$ cat config.mk
export PLATFORM = asap7
export DESIGN_NAME = buffer
export DESIGN_NICKNAME = d
export VERILOG_FILES = /design/src/rtl/buffer_pkg.sv /design/src/rtl/sat_counter.sv /design/src/rtl/buffer.sv
export SDC_FILE = /design/constraint.sdc
export NUM_CORES = 1
export LEC_CHECK = 0
export BUFFER_PORTS_ARGS = -buffer_cell BUFx2_ASAP7_75t_R
export CAP_MARGIN = 20
export CORE_ASPECT_RATIO = 1.4
export CORE_UTILIZATION = 30
export CORNER = BC
export CTS_CLUSTER_DIAMETER = 25
export CTS_CLUSTER_SIZE = 14
export DETAILED_ROUTE_END_ITERATION = 8
export HOLD_SLACK_MARGIN = 15.0
export PLACE_DENSITY = 0.58
export SYNTH_ARGS = -nofsm -noshare
export SYNTH_HDL_FRONTEND = slang
export SYNTH_HIERARCHICAL = 1
export SYNTH_MINIMUM_KEEP_SIZE = 0
export SYNTH_SLANG_ARGS = --single-unit
$ cat constraint.sdc
# times in ps, capacitances in fF
create_clock -name clk -period 240 [get_ports clk]
set_input_delay 12 -clock clk [delete_from_list [all_inputs] [get_ports clk]]
set_output_delay 12 -clock clk [all_outputs]
set_load 1 [all_outputs]
$ cat src/rtl/buffer_pkg.sv
// Shared definitions for the buffer block.
//   DATA_W : default data width of the pass-through path
//   CNT_W  : default width of the saturating change counter
//   data_t : data word of the default width
package buffer_pkg;

  localparam int unsigned DATA_W = 16;
  localparam int unsigned CNT_W  = 16;

  typedef logic [DATA_W-1:0] data_t;

endpackage : buffer_pkg

$ cat src/rtl/sat_counter.sv
// Saturating up-counter with asynchronous active-low clear.
//   clk   : rising-edge clock
//   rst_n : asynchronous active-low clear of the count
//   inc   : increment request, sampled on the rising edge
//   count : current count; sticks at all-ones once reached
module sat_counter #(
  parameter int unsigned W = buffer_pkg::CNT_W
) (
  input  logic         clk,
  input  logic         rst_n,
  input  logic         inc,
  output logic [W-1:0] count
);
  import buffer_pkg::*;

  logic [W-1:0] count_q;
  logic [W-1:0] count_d;

  // Hold at all-ones so the debug count never wraps back to a small value.
  always_comb begin
    count_d = count_q;
    if (inc && (count_q != {W{1'b1}})) begin
      count_d = count_q + W'(1);
    end
  end

  always_ff @(posedge clk or negedge rst_n) begin
    if (!rst_n) begin
      count_q <= '0;
    end else begin
      count_q <= count_d;
    end
  end

  assign count = count_q;

endmodule : sat_counter

$ cat src/rtl/buffer.sv
// Named pass-through boundary with a clocked debug side-band.
//   clk          : rising-edge clock for the side-band
//   rst_n        : asynchronous active-low clear of the side-band
//   I            : data in
//   O            : combinational copy of I (no clock, no reset dependence)
//   O_q          : I sampled at the last rising edge
//   changed      : last sample differed from the one before it
//   parity       : even parity (XOR-reduce) of the last sample
//   change_count : saturating count of sampled changes
module buffer #(
  parameter int unsigned WIDTH = buffer_pkg::DATA_W,
  parameter int unsigned CNT_W = buffer_pkg::CNT_W
) (
  input  logic             clk,
  input  logic             rst_n,
  input  logic [WIDTH-1:0] I,
  output logic [WIDTH-1:0] O,
  output logic [WIDTH-1:0] O_q,
  output logic             changed,
  output logic             parity,
  output logic [CNT_W-1:0] change_count
);
  import buffer_pkg::*;

  // The data path itself: a plain wire, so glitches and X pass straight through.
  assign O = I;

  logic [WIDTH-1:0] data_q;
  logic [WIDTH-1:0] data_d;
  logic             parity_q;
  logic             parity_d;
  logic             changed_q;
  logic             changed_d;
  logic             diff;

  // Compare against the previous sample; after reset that sample reads as zero,
  // so a nonzero first value counts as a change.
  always_comb begin
    diff      = (I != data_q);
    data_d    = I;
    parity_d  = ^I;
    changed_d = diff;
  end

  always_ff @(posedge clk or negedge rst_n) begin
    if (!rst_n) begin
      data_q    <= '0;
      parity_q  <= 1'b0;
      changed_q <= 1'b0;
    end else begin
      data_q    <= data_d;
      parity_q  <= parity_d;
      changed_q <= changed_d;
    end
  end

  sat_counter #(
    .W (CNT_W)
  ) u_change_cnt (
    .clk   (clk),
    .rst_n (rst_n),
    .inc   (diff),
    .count (change_count)
  );

  assign O_q     = data_q;
  assign parity  = parity_q;
  assign changed = changed_q;

endmodule : buffer

-- Yosys cells after proc, flatten, opt, wreduce, memory -nomap -nowiden
Cells that the tools add are included.
W data, S select, Z words.
- add/sub/neg operators: 1
- equality and inequality tests: 2
- reduce and logical (&&, ||, !) cells: 2
- operator list (kind ; count):
    $add A16 B1 Y16 const B ; 1
    $ne A16 B16 Y1 ; 1
    $ne A16 B16 Y1 const B ; 1
    $reduce_xor A16 Y1 ; 1
    $logic_and A1 B1 Y1 ; 1
- bits in registers: 34
- bits of input ports: 18
- output and inout port bits: 50
- word-level logic and storage cells: 9

-- Depth between registers and ports, before layout
Gate-level depths: netlist of the first run.
- word-level depth: 2
- depth in mapped cells: 9
- depth with buffers taken out: 8

-- By module
Netlist of the first run, hierarchy kept.
- by module, submodules not included (module ; instances ; cells each ; area an instance (µm²) ; seq. area each (µm²)):
    buffer ; 1 ; 89 ; 14.420 ; 6.823
    sat_counter ; 1 ; 80 ; 12.174 ; 6.065

-- Least setup slack after synthesis of the first run
No wires, ideal clock.
- path kind: reg-to-reg
- start: reg data_q[13], in the netlist O_q[13]
- end: reg u_change_cnt.count_q[11], in the netlist u_change_cnt/count[11]
- library setup time: 15.3 ps
- data arrival time: 214.9 ps
- required time: 224.7 ps
- setup slack: 9.8 ps
- cell stages (with the launch flop): 10
- clock period less this slack: 230.2 ps
- path through: DFFASRHQNx1 XNOR2x1 OR4x1 OR5x1 OR3x2 INVx1 OR3x1 BUFx6f OR3x1 XNOR2x1
- cells in the longest elaborated chain, start to end: 2
- ends and longest elaborated chain (what ; RTL line ; text):
    start: declaration ; buffer.sv:28 ; logic [WIDTH-1:0] data_q;
    start signal: assignment ; buffer.sv:51 ; data_q <= data_d;
    $ne A16 B16 Y1 ; buffer.sv:39 ; diff = (I != data_q);
    net changed_d ; buffer.sv:33 ; logic changed_d;
    $logic_and A1 B1 Y1 ; sat_counter.sv:22 ; if (inc && (count_q != {W{1'b1}})) begin
    end signal: assignment ; sat_counter.sv:31 ; count_q <= count_d;
    end: declaration ; sat_counter.sv:16 ; logic [W-1:0] count_q;
The timed path passes the listed nets, and every way through them passes these cells.
A chain may end at the register's enable or synchronous reset.

-- Worst setup path in the final report of the first run
Same ends and word-level chain as after synthesis.

==> results of run 1 <==
## state kept, by name (all words and copies together), names as in the netlist
register,cells
u_change_cnt/count,16
O_q,16
parity,1
changed,1
## through the flow
| stage | setup slack, ps | std cells | hold WS [ps] |
|---|---|---|---|
| final | 7.35 | 407 | 22.9 |
| after CTS | 8.57 | 407 | 22.0 |
| after global placement | 2.61 | 334 | 17.6 |
| after detailed placement | 0.693 | 334 | 17.6 |
| after floorplan | 9.85 | 201 | -4.90 |
| after global routing | 2.59 | 407 | 23.0 |
## path summary, 6_finish.rpt
kind                                               end  slack (ps)  depth (start not counted)
worst max-delay path            u_change_cnt/count[11]           7                          8
worst min-delay path                           O_q[12]          23                          4
worst max register to register  u_change_cnt/count[11]           7                          8
worst min register to register  u_change_cnt/count[15]          43                          1
max in group asynchronous        u_change_cnt/count[6]         193                          4
min in group clk                                O_q[4]          23                          5
## layout make-up
type                            instances  area (sq um)  area share
Sequential cell                        34          12.9       0.324
Multi-Input combinational cell         80          10.7       0.270
Timing Repair Buffer                  138          10.1       0.254
Tie cell                               34          1.49      0.0374
Inverter                               35          1.53      0.0385
Clock buffer                            6         0.685      0.0172
Tap cell                               80          2.33      0.0587
## critical path: stages, from the launching register on
cell and delay, ps:
DFFASRHQNx1_ASAP7_75t_R 49, XNOR2x1_ASAP7_75t_R 19, OR4x1_ASAP7_75t_R 27, OR5x1_ASAP7_75t_R 26
OR3x2_ASAP7_75t_R 24, INVx1_ASAP7_75t_R 11, OR3x2_ASAP7_75t_R 23, OR3x1_ASAP7_75t_R 22
XNOR2x1_ASAP7_75t_R 17
## cell usage in the layout (no fill, tap or decap), types with 3 or more instances in the layout
cell | synthesis | layout
XNOR2x2_ASAP7_75t_R | 28 | 28
OR3x1_ASAP7_75t_R | 9 | 8
NOR3x1_ASAP7_75t_R | 3 | 3
BUFx4_ASAP7_75t_R | 0 | 5
DFFASRHQNx1_ASAP7_75t_R | 34 | 34
OA21x2_ASAP7_75t_R | 4 | 4
OR4x1_ASAP7_75t_R | 11 | 11
XNOR2x1_ASAP7_75t_R | 11 | 11
BUFx3_ASAP7_75t_R | 0 | 4
INVx1_ASAP7_75t_R | 35 | 35
OAI21x1_ASAP7_75t_R | 3 | 3
TIEHIx1_ASAP7_75t_R | 2 | 34
BUFx2_ASAP7_75t_R | 17 | 134
## repair_timing
| action | 4_1_cts | 5_1_grt |
|---|---|---|
| resized for setup | 1 | 0 |
| endpoints found under the hold margin | 50 | 0 |
| endpoints found under the setup margin | 3 | 0 |
| hold buffers | 67 | 0 |
| setup buffers | 0 | 0 |
## power groups by stage
stage	sequential, mW	combinational (mW)	clock, mW
after floorplan	0.232	0.107	0
after global placement	0.231	0.164	0
after detailed placement	0.232	0.165	0
after CTS	0.227	0.188	0.138
after global routing	0.229	0.196	0.143
final	0.227	0.187	0.136
## synth_stat cells
cell                     instances
OA21x2_ASAP7_75t_R               4
OR3x1_ASAP7_75t_R                9
XNOR2x2_ASAP7_75t_R             28
INVx1_ASAP7_75t_R               35
XOR2x2_ASAP7_75t_R               1
TIEHIx1_ASAP7_75t_R              2
DFFASRHQNx1_ASAP7_75t_R         34
AOI21x1_ASAP7_75t_R              1
OAI21x1_ASAP7_75t_R              3
XNOR2x1_ASAP7_75t_R             11
AO21x1_ASAP7_75t_R               2
OR5x1_ASAP7_75t_R                2
NOR3x1_ASAP7_75t_R               3
BUFx2_ASAP7_75t_R               17
BUFx6f_ASAP7_75t_R               1
OR3x2_ASAP7_75t_R                1
NAND2x1_ASAP7_75t_R              1
OR4x1_ASAP7_75t_R               11
NOR2x1_ASAP7_75t_R               2
AND2x2_ASAP7_75t_R               1
## layer usage
| layer | global-route usage | vias to the layer above | part of all wire |
|---|---|---|---|
| M1 | - | 768 | - |
| M2 | 0.101 | 1017 | 0.34 |
| M3 | 0.120 | 107 | 0.51 |
| M4 | 0.0347 | 30 | 0.12 |
| M5 | 0.0188 | 0 | 0.036 |
| M6 | 0 | 0 | 0 |
| M7 | 0 | - | 0 |
## cells by family after synthesis
group / synth area share
buffers and inverters: 0.110
xor gates and xnor gates: 0.247
DFF: 0.485
and+or+nand+nor: 0.116
AOI/OAI and AO/OA: 0.0395
other: 0.00329
==> out/results.txt, run 1 <==
The post-route M2 wirelength was 200 microns; the final setup skew was 2.42 ps. Clock sink count: 34. The largest driver fanout on the critical path is 8, and the mean instance size in the synthesized netlist is 0.157 sq um.

The flow ran to the end, and the final reports show no timing, DRC or antenna violations. Setup violations remaining at the end of the flow were counted as 0. Measured along the y axis, the die boundary spans 13.1 microns.

The final weighted congestion of routability-driven global placement is 0.548, and the floorplan core area is 85.1 sq um. The final route contains 1922 vias. The utilization after layout was 0.467; the switching power was 0.162 mW. By area the synthesized netlist is led by DFFASRHQNx1_ASAP7_75t_R 48%, XNOR2x2_ASAP7_75t_R 17%, XNOR2x1_ASAP7_75t_R 7.2%, INVx1_ASAP7_75t_R 5.8%, BUFx2_ASAP7_75t_R 4.7%. TritonCTS built the clock tree. The flop and latch count out of synthesis came out at 34. For this run, the post-layout net count is 346. Static timing analysis puts the maximum clock frequency at 4.30 GHz.

The H-tree was split into 2 levels. The logs give 131 sq um for the die area and 0.388 mW for the internal power consumption. For this block, the routed nets add up to 588 microns of wire.

The switching portion of total power works out to 0.294. In this run the static leakage power is 21.2 nW. Buffers placed on the I/O ports in this run total 67. The worst hold path class was in2async. Category of the most critical setup path: reg2reg.

For the clock buffer count from CTS, the log shows 5. The detailed-route vias per instance works out to 4.72. Tracing the worst setup path back leads to its startpoint at O_q[13]. After detailed routing, the M4 layer carries 68 microns of wire. The power share of the combinational group was 0.340; the share of the clock period used by the worst path after layout was 0.969. The part of the Yosys area used for sequential elements is 0.485.

Average routed wire per standard cell: 1.44 microns. During synthesis, Yosys emitted a total of 33 warnings. The worst register-to-register path begins at O_q[13]. The run gives 0.649 as the worst max-slew margin expressed relative to the limit. The DRC violation total after the first TritonRoute iteration was 14; the required time reported for the critical path endpoint was 267 ps. The count of cell types in the netlist is 20, and the share of Yosys cell area claimed by the top area cell type is 0.485. For the pin with the worst max-slew slack, the measured transition is 112 ps. Synthesis handed over a netlist of 169 instances. In this run the remaining antenna-violating nets after routing total 0.

The total of fill cells in the finished design is 433. The tools report the root buffer selected by CTS as BUFx4_ASAP7_75t_R. The endpoint class of the critical path was a flip-flop.

The repair_antennas step left the layout with diodes totalling 0. The run gives 68 as the boundary pin count. The part of the power in the clock network is 0.248, and the initial standard-cell utilization of the core is 0.312. Compared with the post-synthesis result, the final layout area differs by 49.5%.

The clock reaches the later pin of the worst-skew pair after 41 ps. The placement-stage cell area is 34.2 sq um. In the routed design, unresolved DRC markers number 0. Synthesized area: 26.6 sq um. The pre-antenna-repair detailed-routing pass consisted of 4 iterations.

After layout, the design draws a total of 0.550 mW. The aggregate global-route resource usage was 0.0562. The maximum number of pins on one net before global-route repair is 35. The clock-pin slew on the worst setup and hold paths is 16 ps, and the buffer levels on the longest clock path is 2. The tools report the post-route standard cell area excluding fillers as 39.8 sq um. The time the worst path needs with I/O delays and setup is 233 ps. The ratio of cells with drive above 1 in the final layout is 0.550, and the detailed placement HPWL is 398 microns. Max-cap violations in this run came to 0. STA classifies the critical path startpoint as a flip-flop.

The tools report the maximum vdd ir drop as 3180 uV. Cell accounting for the most synthesized area: DFFASRHQNx1_ASAP7_75t_R. The share of total power in sequential cells came out at 0.412. After routing, the total negative slack on setup checks comes to 0 ps.

The floorplan has 40 rows. Setup repair after global routing left no endpoint under its margin. In this run the power density over the cells is 13800 nW/um^2.

For the max-slew violation count, the log shows 0. For the number of global-route vias before repair, the log shows 1976. The die boundary width was 9.96 microns; the first-pass GRT wire length was 940 microns. Data on the critical path arrives at its endpoint at 259 ps. The routed design uses 297 microns of M3 wire. The final hold violation count is 0, and the remaining global-route overflow is 0.
(Power assumes the default switching activity.)
==> run 2: changes to the inputs <==
--- a/config.mk
+++ b/config.mk
@@ -8,13 +8,14 @@
 export BUFFER_PORTS_ARGS = -buffer_cell BUFx2_ASAP7_75t_R
 export CAP_MARGIN = 20
 export CORE_ASPECT_RATIO = 1.4
-export CORE_UTILIZATION = 30
+export CORE_UTILIZATION = 45
 export CORNER = BC
 export CTS_CLUSTER_DIAMETER = 25
-export CTS_CLUSTER_SIZE = 14
+export CTS_CLUSTER_SIZE = 16
 export DETAILED_ROUTE_END_ITERATION = 8
 export HOLD_SLACK_MARGIN = 15.0
-export PLACE_DENSITY = 0.58
+export PLACE_DENSITY = 0.78
+export SKIP_LAST_GASP = 1
 export SYNTH_ARGS = -nofsm -noshare
 export SYNTH_HDL_FRONTEND = slang
 export SYNTH_HIERARCHICAL = 1
==> out/results.txt, run 2 (synthesis gave the netlist of run 1 again) <==
For the die area, the log shows 94.3 sq um (-28%). The run gives 21.0 nW (-1.0%) as the leakage power of the design. Among all stages on the critical path, the largest delay is contributed by DFFASRHQNx1_ASAP7_75t_R. The tools report the number of remaining DRC errors as 0 (unchanged). Setup repair after global routing left no endpoint under its margin. The tools report the placement-stage cell area as 33.7 sq um (-1.5%). The boundary pin count was 68 (unchanged); the post-route standard cell area excluding fillers was 39.3 sq um (-1.2%). The max-cap check violation count was 0 (unchanged). The buffer levels on the longest clock path is 2 (unchanged), and the power share of the combinational group is 0.346 (+0.006).

The clock buffer count from CTS is 5 (unchanged). Startpoint of the worst register-to-register path: O_q[13]. Relative to the synthesized area, the layout overhead comes to 47.6%. The run gives 35 (unchanged) as the maximum number of pins on one net before global-route repair.

The destination of the worst register-to-register timing path is u_change_cnt/count[11]. The internal power consumption is 0.370 mW (-4.7%). TritonCTS built the clock tree. The initial standard-cell utilization of the core was 0.464 (+0.152); the clock sink count was 34 (unchanged). The post-route M2 wirelength is 159 microns (-21%).

The utilization after layout is 0.686 (+0.219), and the pre-CTS setup slack is 0.124 ps (-0.569 ps). The share of total power in sequential cells is 0.417 (+0.005). The switching portion of total power came out at 0.317 (+0.0229).

The run gives 0 ps (unchanged) as the setup TNS. The critical path launch point type is a flip-flop. The tightest min-delay check is of the in2async type. For the DRC violation total after the first TritonRoute iteration, the log shows 27 (+13). Commonest non-fill, non-tap cell in the layout: BUFx2_ASAP7_75t_R. H-tree depth: 2 (unchanged). The path depth of the worst reg2reg path is 8 (unchanged). The highest achievable clock rate came out at 4.28 GHz (-0.39%). The tools report the total of endpoints with negative setup slack in the final report as 0 (unchanged).

The floorplan core area is 57.3 sq um (-33%), and the part of the power in the clock network is 0.237 (-0.011). Required time reported for the critical path endpoint: 266 ps (about the same). The root buffer selected by CTS is BUFx2_ASAP7_75t_R.

The transition at the pin with the smallest max-transition slack came out at 111 ps (-1.55 ps). The power per unit of standard cell area came out at 13800 nW/um^2 (-0.30%). The run finished with clean final reports. The run gives 3.09 ps (+0.667 ps) as the final setup skew. STA classifies the critical path endpoint as a flip-flop. The clock-pin slew on the worst setup and hold paths is 25 ps (+9 ps). The switching power is 0.172 mW (+6.1%).

The number of buffer and inverter instances along the worst setup path is 1 (unchanged). For the max-slew violation count, the log shows 0 (unchanged). The number of global-route vias before repair was 2070 (+4.8%). The time the worst path needs with I/O delays and setup came out at 234 ps (+0.922 ps). The largest driver fanout on the critical path was 8 (unchanged). The critical path goes through XNOR2x1, OR4x1, OR5x1, OR3x2, INVx1, OR3x2, OR3x1, XNOR2x1. The final weighted congestion of routability-driven global placement came out at 0.527 (-3.8%).

The worst max-slew margin expressed relative to the limit was 0.654 (+0.00484). The critical path in this run is classified as reg2reg. In the layout the commonest cells are 139 x BUFx2_ASAP7_75t_R, 35 x INVx1_ASAP7_75t_R, 34 x DFFASRHQNx1_ASAP7_75t_R, 34 x TIEHIx1_ASAP7_75t_R, 28 x XNOR2x2_ASAP7_75t_R. The smallest setup slack after layout is 6.42 ps (-0.922 ps), and the average routed wire per standard cell is 1.45 microns (+0.31%). The die boundary height works out to 11.1 microns (-16%). The wire length on M3 was 324 microns (+9.1%); the share of the clock period used by the worst path after layout was 0.973 (+0.00384). For the number of antenna cells inserted, the log shows 0 (unchanged). The die boundary width was 8.50 microns (-15%). The first-pass GRT wire length is 935 microns (-0.53%), and the largest incremental delay on the critical path is 51 ps (+2 ps).

Port buffer count: 67 (unchanged). The run gives 33 (-18%) as the count of standard-cell rows. The maximum vdd ir drop is 3040 uV (-4.4%), and the post-route antenna net violation count is 0 (unchanged). The clock latency reported for the late side of the worst-skew pair is 39 ps (-2 ps), and the aggregate routed wire length is 571 microns (-2.9%). On the critical path the largest part of the delay comes from simple AND/OR/NAND/NOR gates. The run gives 1956 (+1.8%) as the count of vias placed by the detailed router. Arrival time at the worst endpoint: 259 ps (about the same).

For the aggregate global-route resource usage, the log shows 0.0816 (+0.0254). The tools report the detailed placement HPWL as 384 microns (-3.6%). Detailed-route vias per instance: 4.96 (+5.1%). The ratio of cells with drive above 1 in the final layout was 0.552 (+0.00137). The M4 wire length came out at 55 microns (-19%).

The remaining global-route overflow is 0 (unchanged). The tools report the final hold violation count as 0 (unchanged). The number of nets in the finished design was 345 (-0.29%); the number of iterations in the first detailed-routing pass was 2 (-2).

For the worst-case register-to-register setup slack, the log shows 6 ps (about the same).
-- run 2: worst max path at each step --
stage / slack [ps] / depth (start not counted) / from / to
final: 6 / 8 / O_q[13] / u_change_cnt/count[11]
after global routing: 1 / 8 / O_q[13] / u_change_cnt/count[9]
after CTS: 8 / 8 / O_q[13] / u_change_cnt/count[11]
after detailed placement: 0.1 / 8 / O_q[13] / u_change_cnt/count[11]
after global placement: 3 / 8 / O_q[13] / u_change_cnt/count[11]
after floorplan: 10 / 9 / O_q[13] / u_change_cnt/count[11]
-- run 2: final cells by class --
type,instances,area [sq um]
Inverter,35,1.53
Tap cell,66,1.92
Timing Repair Buffer,137,10.0
Tie cell,34,1.49
Clock inverter,2,0.146
Sequential cell,34,12.9
Fill cell,272,18.0
Clock buffer,6,0.539
Multi-Input combinational cell,80,10.7
-- run 2: metal layers --
metal | GRT usage | share of wire | up-vias
M3 | 0.185 | 0.57 | 95
M5 | 0.0394 | 0.054 | 0
M6 | 0 | 0 | 0
M1 | - | - | 769
M4 | 0.0421 | 0.096 | 46
M7 | 0 | 0 | -
M2 | 0.130 | 0.28 | 1046
-- run 2: worst register-to-register path: stages, from the launching register on --
cell,delay [ps]
DFFASRHQNx1_ASAP7_75t_R,51
XNOR2x1_ASAP7_75t_R,19
OR4x1_ASAP7_75t_R,27
OR5x1_ASAP7_75t_R,26
OR3x2_ASAP7_75t_R,24
INVx1_ASAP7_75t_R,11
OR3x2_ASAP7_75t_R,23
OR3x1_ASAP7_75t_R,23
XNOR2x1_ASAP7_75t_R,17
-- run 2: stage by stage --
stage	power [mW]	hold WS, ps	std cells
final	0.541	23.5	394
after global routing	0.559	22.5	394
after CTS	0.542	22.0	394
after detailed placement	0.395	17.6	319
after global placement	0.394	17.4	319
after floorplan	0.339	-4.90	201
-- run 2: power groups by stage --
stage | combinational [mW] | clock [mW] | sequential, mW
finish | 0.187 | 0.128 | 0.226
global route | 0.197 | 0.135 | 0.228
global placement | 0.163 | 0 | 0.231
CTS | 0.188 | 0.129 | 0.226
detailed placement | 0.164 | 0 | 0.231
floorplan | 0.107 | 0 | 0.232
-- run 2: repair_timing --
item | CTS | global route
hold buffers | 67 | 0
endpoints found under the hold margin | 50 | 0
setup buffers | 0 | 0
resized for setup | 1 | 0
endpoints found under the setup margin | 6 | 0
==> run 3: changes to the inputs <==
--- a/config.mk
+++ b/config.mk
@@ -18,6 +18,4 @@
 export SKIP_LAST_GASP = 1
 export SYNTH_ARGS = -nofsm -noshare
 export SYNTH_HDL_FRONTEND = slang
-export SYNTH_HIERARCHICAL = 1
-export SYNTH_MINIMUM_KEEP_SIZE = 0
 export SYNTH_SLANG_ARGS = --single-unit
==> out/results.txt, run 3 <==
Ranked by instance count, the synthesized netlist is headed by 35 x INVx1_ASAP7_75t_R, 35 x XNOR2x2_ASAP7_75t_R, 34 x DFFASRHQNx1_ASAP7_75t_R. The largest driver fanout on the critical path works out to 9 (+1). The post-route M2 wirelength came out at 158 microns (-0.63%). The H-tree depth was 2 (unchanged); the mean instance size in the synthesized netlist was 0.157 sq um (about the same).

The run gives 296 (+8.8%) as the total of fill cells in the finished design. In this design, the critical path's most frequently occurring cell is OR4x1_ASAP7_75t_R. The power per unit of standard cell area is 16100 nW/um^2 (+17%). The aggregate global-route resource usage is 0.0813 (-0.000318).

Total area of multi-input combinational cells: 10.8 sq um (+0.82%). STA classifies the critical path endpoint as a flip-flop. The leakage power of the design was 22.8 nW (+8.7%). STA classifies the critical path startpoint as a flip-flop. The tools report the number of warnings printed during yosys synthesis as 1 (-97%).

For the wire length on M3, the log shows 319 microns (-1.5%). First-pass GRT wire length: 937 microns (+0.21%). For the remaining global-route overflow, the log shows 0 (unchanged). DRC violation total after the first TritonRoute iteration: 15 (-44%).

The setup fix buffers added after clock tree synthesis was 0 (unchanged); the final hold violation count was 0 (unchanged). The flop and latch count out of synthesis is 34 (unchanged). The floorplan core area was 57.7 sq um (+0.84%). Number of buffer and inverter instances along the worst setup path: 0 (-1). The post-route antenna net violation count came out at 0 (unchanged).

For this design, the slowest cell found on the critical path is DFFASRHQNx1_ASAP7_75t_R. Commonest register cell after synthesis: DFFASRHQNx1_ASAP7_75t_R. The tools report the boundary pin count as 68 (unchanged). The clock-pin slew on the worst setup and hold paths is 23 ps (-2 ps), and the transition at the pin with the smallest max-transition slack is 111 ps (+0.469 ps).

The number of antenna cells inserted was 0 (unchanged). The kind of cell with the highest combined delay along the critical path is simple AND/OR/NAND/NOR gates. TritonCTS built the clock tree.

The run finished with clean final reports. The detailed-route vias per instance works out to 5.05 (+1.7%). The part of the Yosys area used for sequential elements is 0.482 (-0.00238), and the die area is 94.6 sq um (+0.39%). The aggregate routed wire length was 580 microns (+1.6%); the maximum vdd ir drop was 4800 uV (+58%).

Commonest non-fill, non-tap cell in the layout: BUFx2_ASAP7_75t_R. The die boundary width is 8.51 microns (+0.19%), and the buffer levels on the longest clock path is 2 (unchanged). Max-cap check violation count: 0 (unchanged).

The ratio of cells with drive above 1 in the final layout came out at 0.585 (+0.0330). Summed over all instances, the cell type with the most area after synthesis is DFFASRHQNx1_ASAP7_75t_R. The post-synthesis cell count is 170 (+0.59%), and the arrival time at the worst endpoint is 254 ps (-6 ps). Worst hold path class: in2async. The count of vias placed by the detailed router is 2000 (+2.2%).

The critical path in this run is classified as reg2reg. The clock buffer count from CTS was 5 (unchanged). The required time reported for the critical path endpoint came out at 264 ps (-2 ps). The run gives 2122 (+2.5%) as the number of global-route vias before repair. The M4 wire length came out at 71 microns (+29%).

The tools report the area taken by flip-flops and latches as 12.9 sq um (unchanged). The largest incremental delay on the critical path is 51 ps (about the same), and the pre-CTS setup slack is 14.8 ps (+14.7 ps). The tree is rooted in a BUFx2_ASAP7_75t_R. Count of cell types in the netlist: 25 (+25%).

The number of iterations in the first detailed-routing pass came out at 4 (+2). Walking the worst path, the cells encountered are OR4x1, OR3x1, OR3x2, OR4x1, AND4x2, XNOR2x1. The number of nets in the finished design is 347 (+0.58%). Setup repair after global routing left no endpoint under its margin. The time the worst path needs with I/O delays and setup is 230 ps (-4.01 ps), and the share of the clock period used by the worst path after layout is 0.957 (-0.0167).

The count of standard-cell rows was 33 (unchanged). The highest achievable clock rate came out at 4.36 GHz (+1.7%). The max-slew violation count was 0 (unchanged). The tools report the final setup skew as 3.65 ps (+0.559 ps). In the layout the commonest cells are 139 x BUFx2_ASAP7_75t_R, 35 x INVx1_ASAP7_75t_R, 35 x XNOR2x2_ASAP7_75t_R. For the setup TNS, the log shows 0 ps (unchanged). The logs give 38 ps (about the same) for the clock latency reported for the late side of the worst-skew pair and 386 microns (+0.55%) for the detailed placement HPWL. By area the synthesized netlist is led by DFFASRHQNx1_ASAP7_75t_R 48%, XNOR2x2_ASAP7_75t_R 21%, INVx1_ASAP7_75t_R 5.7%, XNOR2x1_ASAP7_75t_R 5.2%, BUFx2_ASAP7_75t_R 4.4%. The run gives 26.7 sq um (+0.49%) as the synthesized area. The initial standard-cell utilization of the core was 0.463 (-0.00160); the port buffer count was 67 (unchanged). The logs give 0.653 (-0.00147) for the worst max-slew margin expressed relative to the limit and 35 (unchanged) for the maximum number of pins on one net before global-route repair. The clock sink count is 34 (unchanged). The average routed wire per standard cell is 1.46 microns (+1.1%).

The tools report the smallest setup slack after layout as 10.4 ps (+4.01 ps). The tools report the total of endpoints with negative setup slack in the final report as 0 (unchanged). The number of remaining DRC errors came out at 0 (unchanged). The area growth from synthesis to layout is 48.1%. Async set-reset flop share out of synthesis: 1.00 (unchanged).

For the final weighted congestion of routability-driven global placement, the log shows 0.524 (-0.57%). Die boundary height: 11.1 microns (+0.20%). Share of Yosys cell area claimed by the top area cell type: 0.482 (-0.00238).
-- run 3: cells by family after synthesis --
logic type             count (synthesis)  share of synthesized area
buffers and inverters                 54                      0.112
AND/OR/NAND/NOR                       34                      0.123
XOR/XNOR                              44                      0.268
other                                  1                    0.00164
AO/OA/AOI/OAI                          3                     0.0125
flip-flops                            34                      0.482
-- run 3: area by class of cell --
| cell class | instances | share of cell area |
|---|---|---|
| Clock buffer | 8 | 0.0214 |
| Inverter | 36 | 0.0401 |
| Multi-Input combinational cell | 81 | 0.273 |
| Sequential cell | 34 | 0.326 |
| Tap cell | 66 | 0.0486 |
| Tie cell | 34 | 0.0376 |
| Timing Repair Buffer | 137 | 0.254 |
-- run 3: metrics by stage --
step            util  hold slack (ps)  instance area, sq um  instances  power (mW)
6_report       0.686             12.6                  39.6        396       0.637
5_1_grt        0.686             15.9                  39.6        396       0.655
4_1_cts        0.686             15.4                  39.6        396       0.638
3_5_place_dp   0.588             17.6                  33.9        322       0.468
3_3_place_gp   0.588             17.4                  33.9        322       0.464
2_1_floorplan      -            -4.90                  28.2        203       0.402
-- run 3: tightest hold or removal path, stage by stage --
cell,delay [ps]
BUFx2_ASAP7_75t_R,10
BUFx2_ASAP7_75t_R,11
BUFx2_ASAP7_75t_R,47
-- run 3: path summary, 6_finish.rpt --
check | startpoint | endpoint | slack, ps | depth (start not counted)
setup / recovery | u_change_cnt.count[0] | u_change_cnt.count[9] | 10 | 6
hold / removal | rst_n | u_change_cnt.count[2] | 13 | 3
setup reg to reg | u_change_cnt.count[0] | u_change_cnt.count[9] | 10 | 6
hold reg to reg | u_change_cnt.count[6] | u_change_cnt.count[6] | 42 | 1
max in group asynchronous | rst_n | O_q[8] | 204 | 3
min in group clk | I[7] | O_q[7] | 25 | 5
-- run 3: report_power, final --
group	internal (mW)	switching, mW	leakage, nW
Combinational	0.151	0.0978	18.0
Clock	0.0799	0.0712	0.641
Sequential	0.215	0.0213	4.16
Total	0.446	0.190	22.8
-- run 3: per-layer routing --
layer | GRT usage | part of all wire | up-vias
M1 | - | - | 770
M2 | 0.132 | 0.27 | 1055
M3 | 0.185 | 0.55 | 135
M4 | 0.0442 | 0.12 | 40
M5 | 0.0335 | 0.053 | 0
M6 | 0 | 0 | 0
M7 | 0 | 0 | -
-- run 3: timing repair --
item                                   4_1_cts  5_1_grt
resized for setup                            0        0
endpoints found under the hold margin       50        0
hold buffers                                66        0
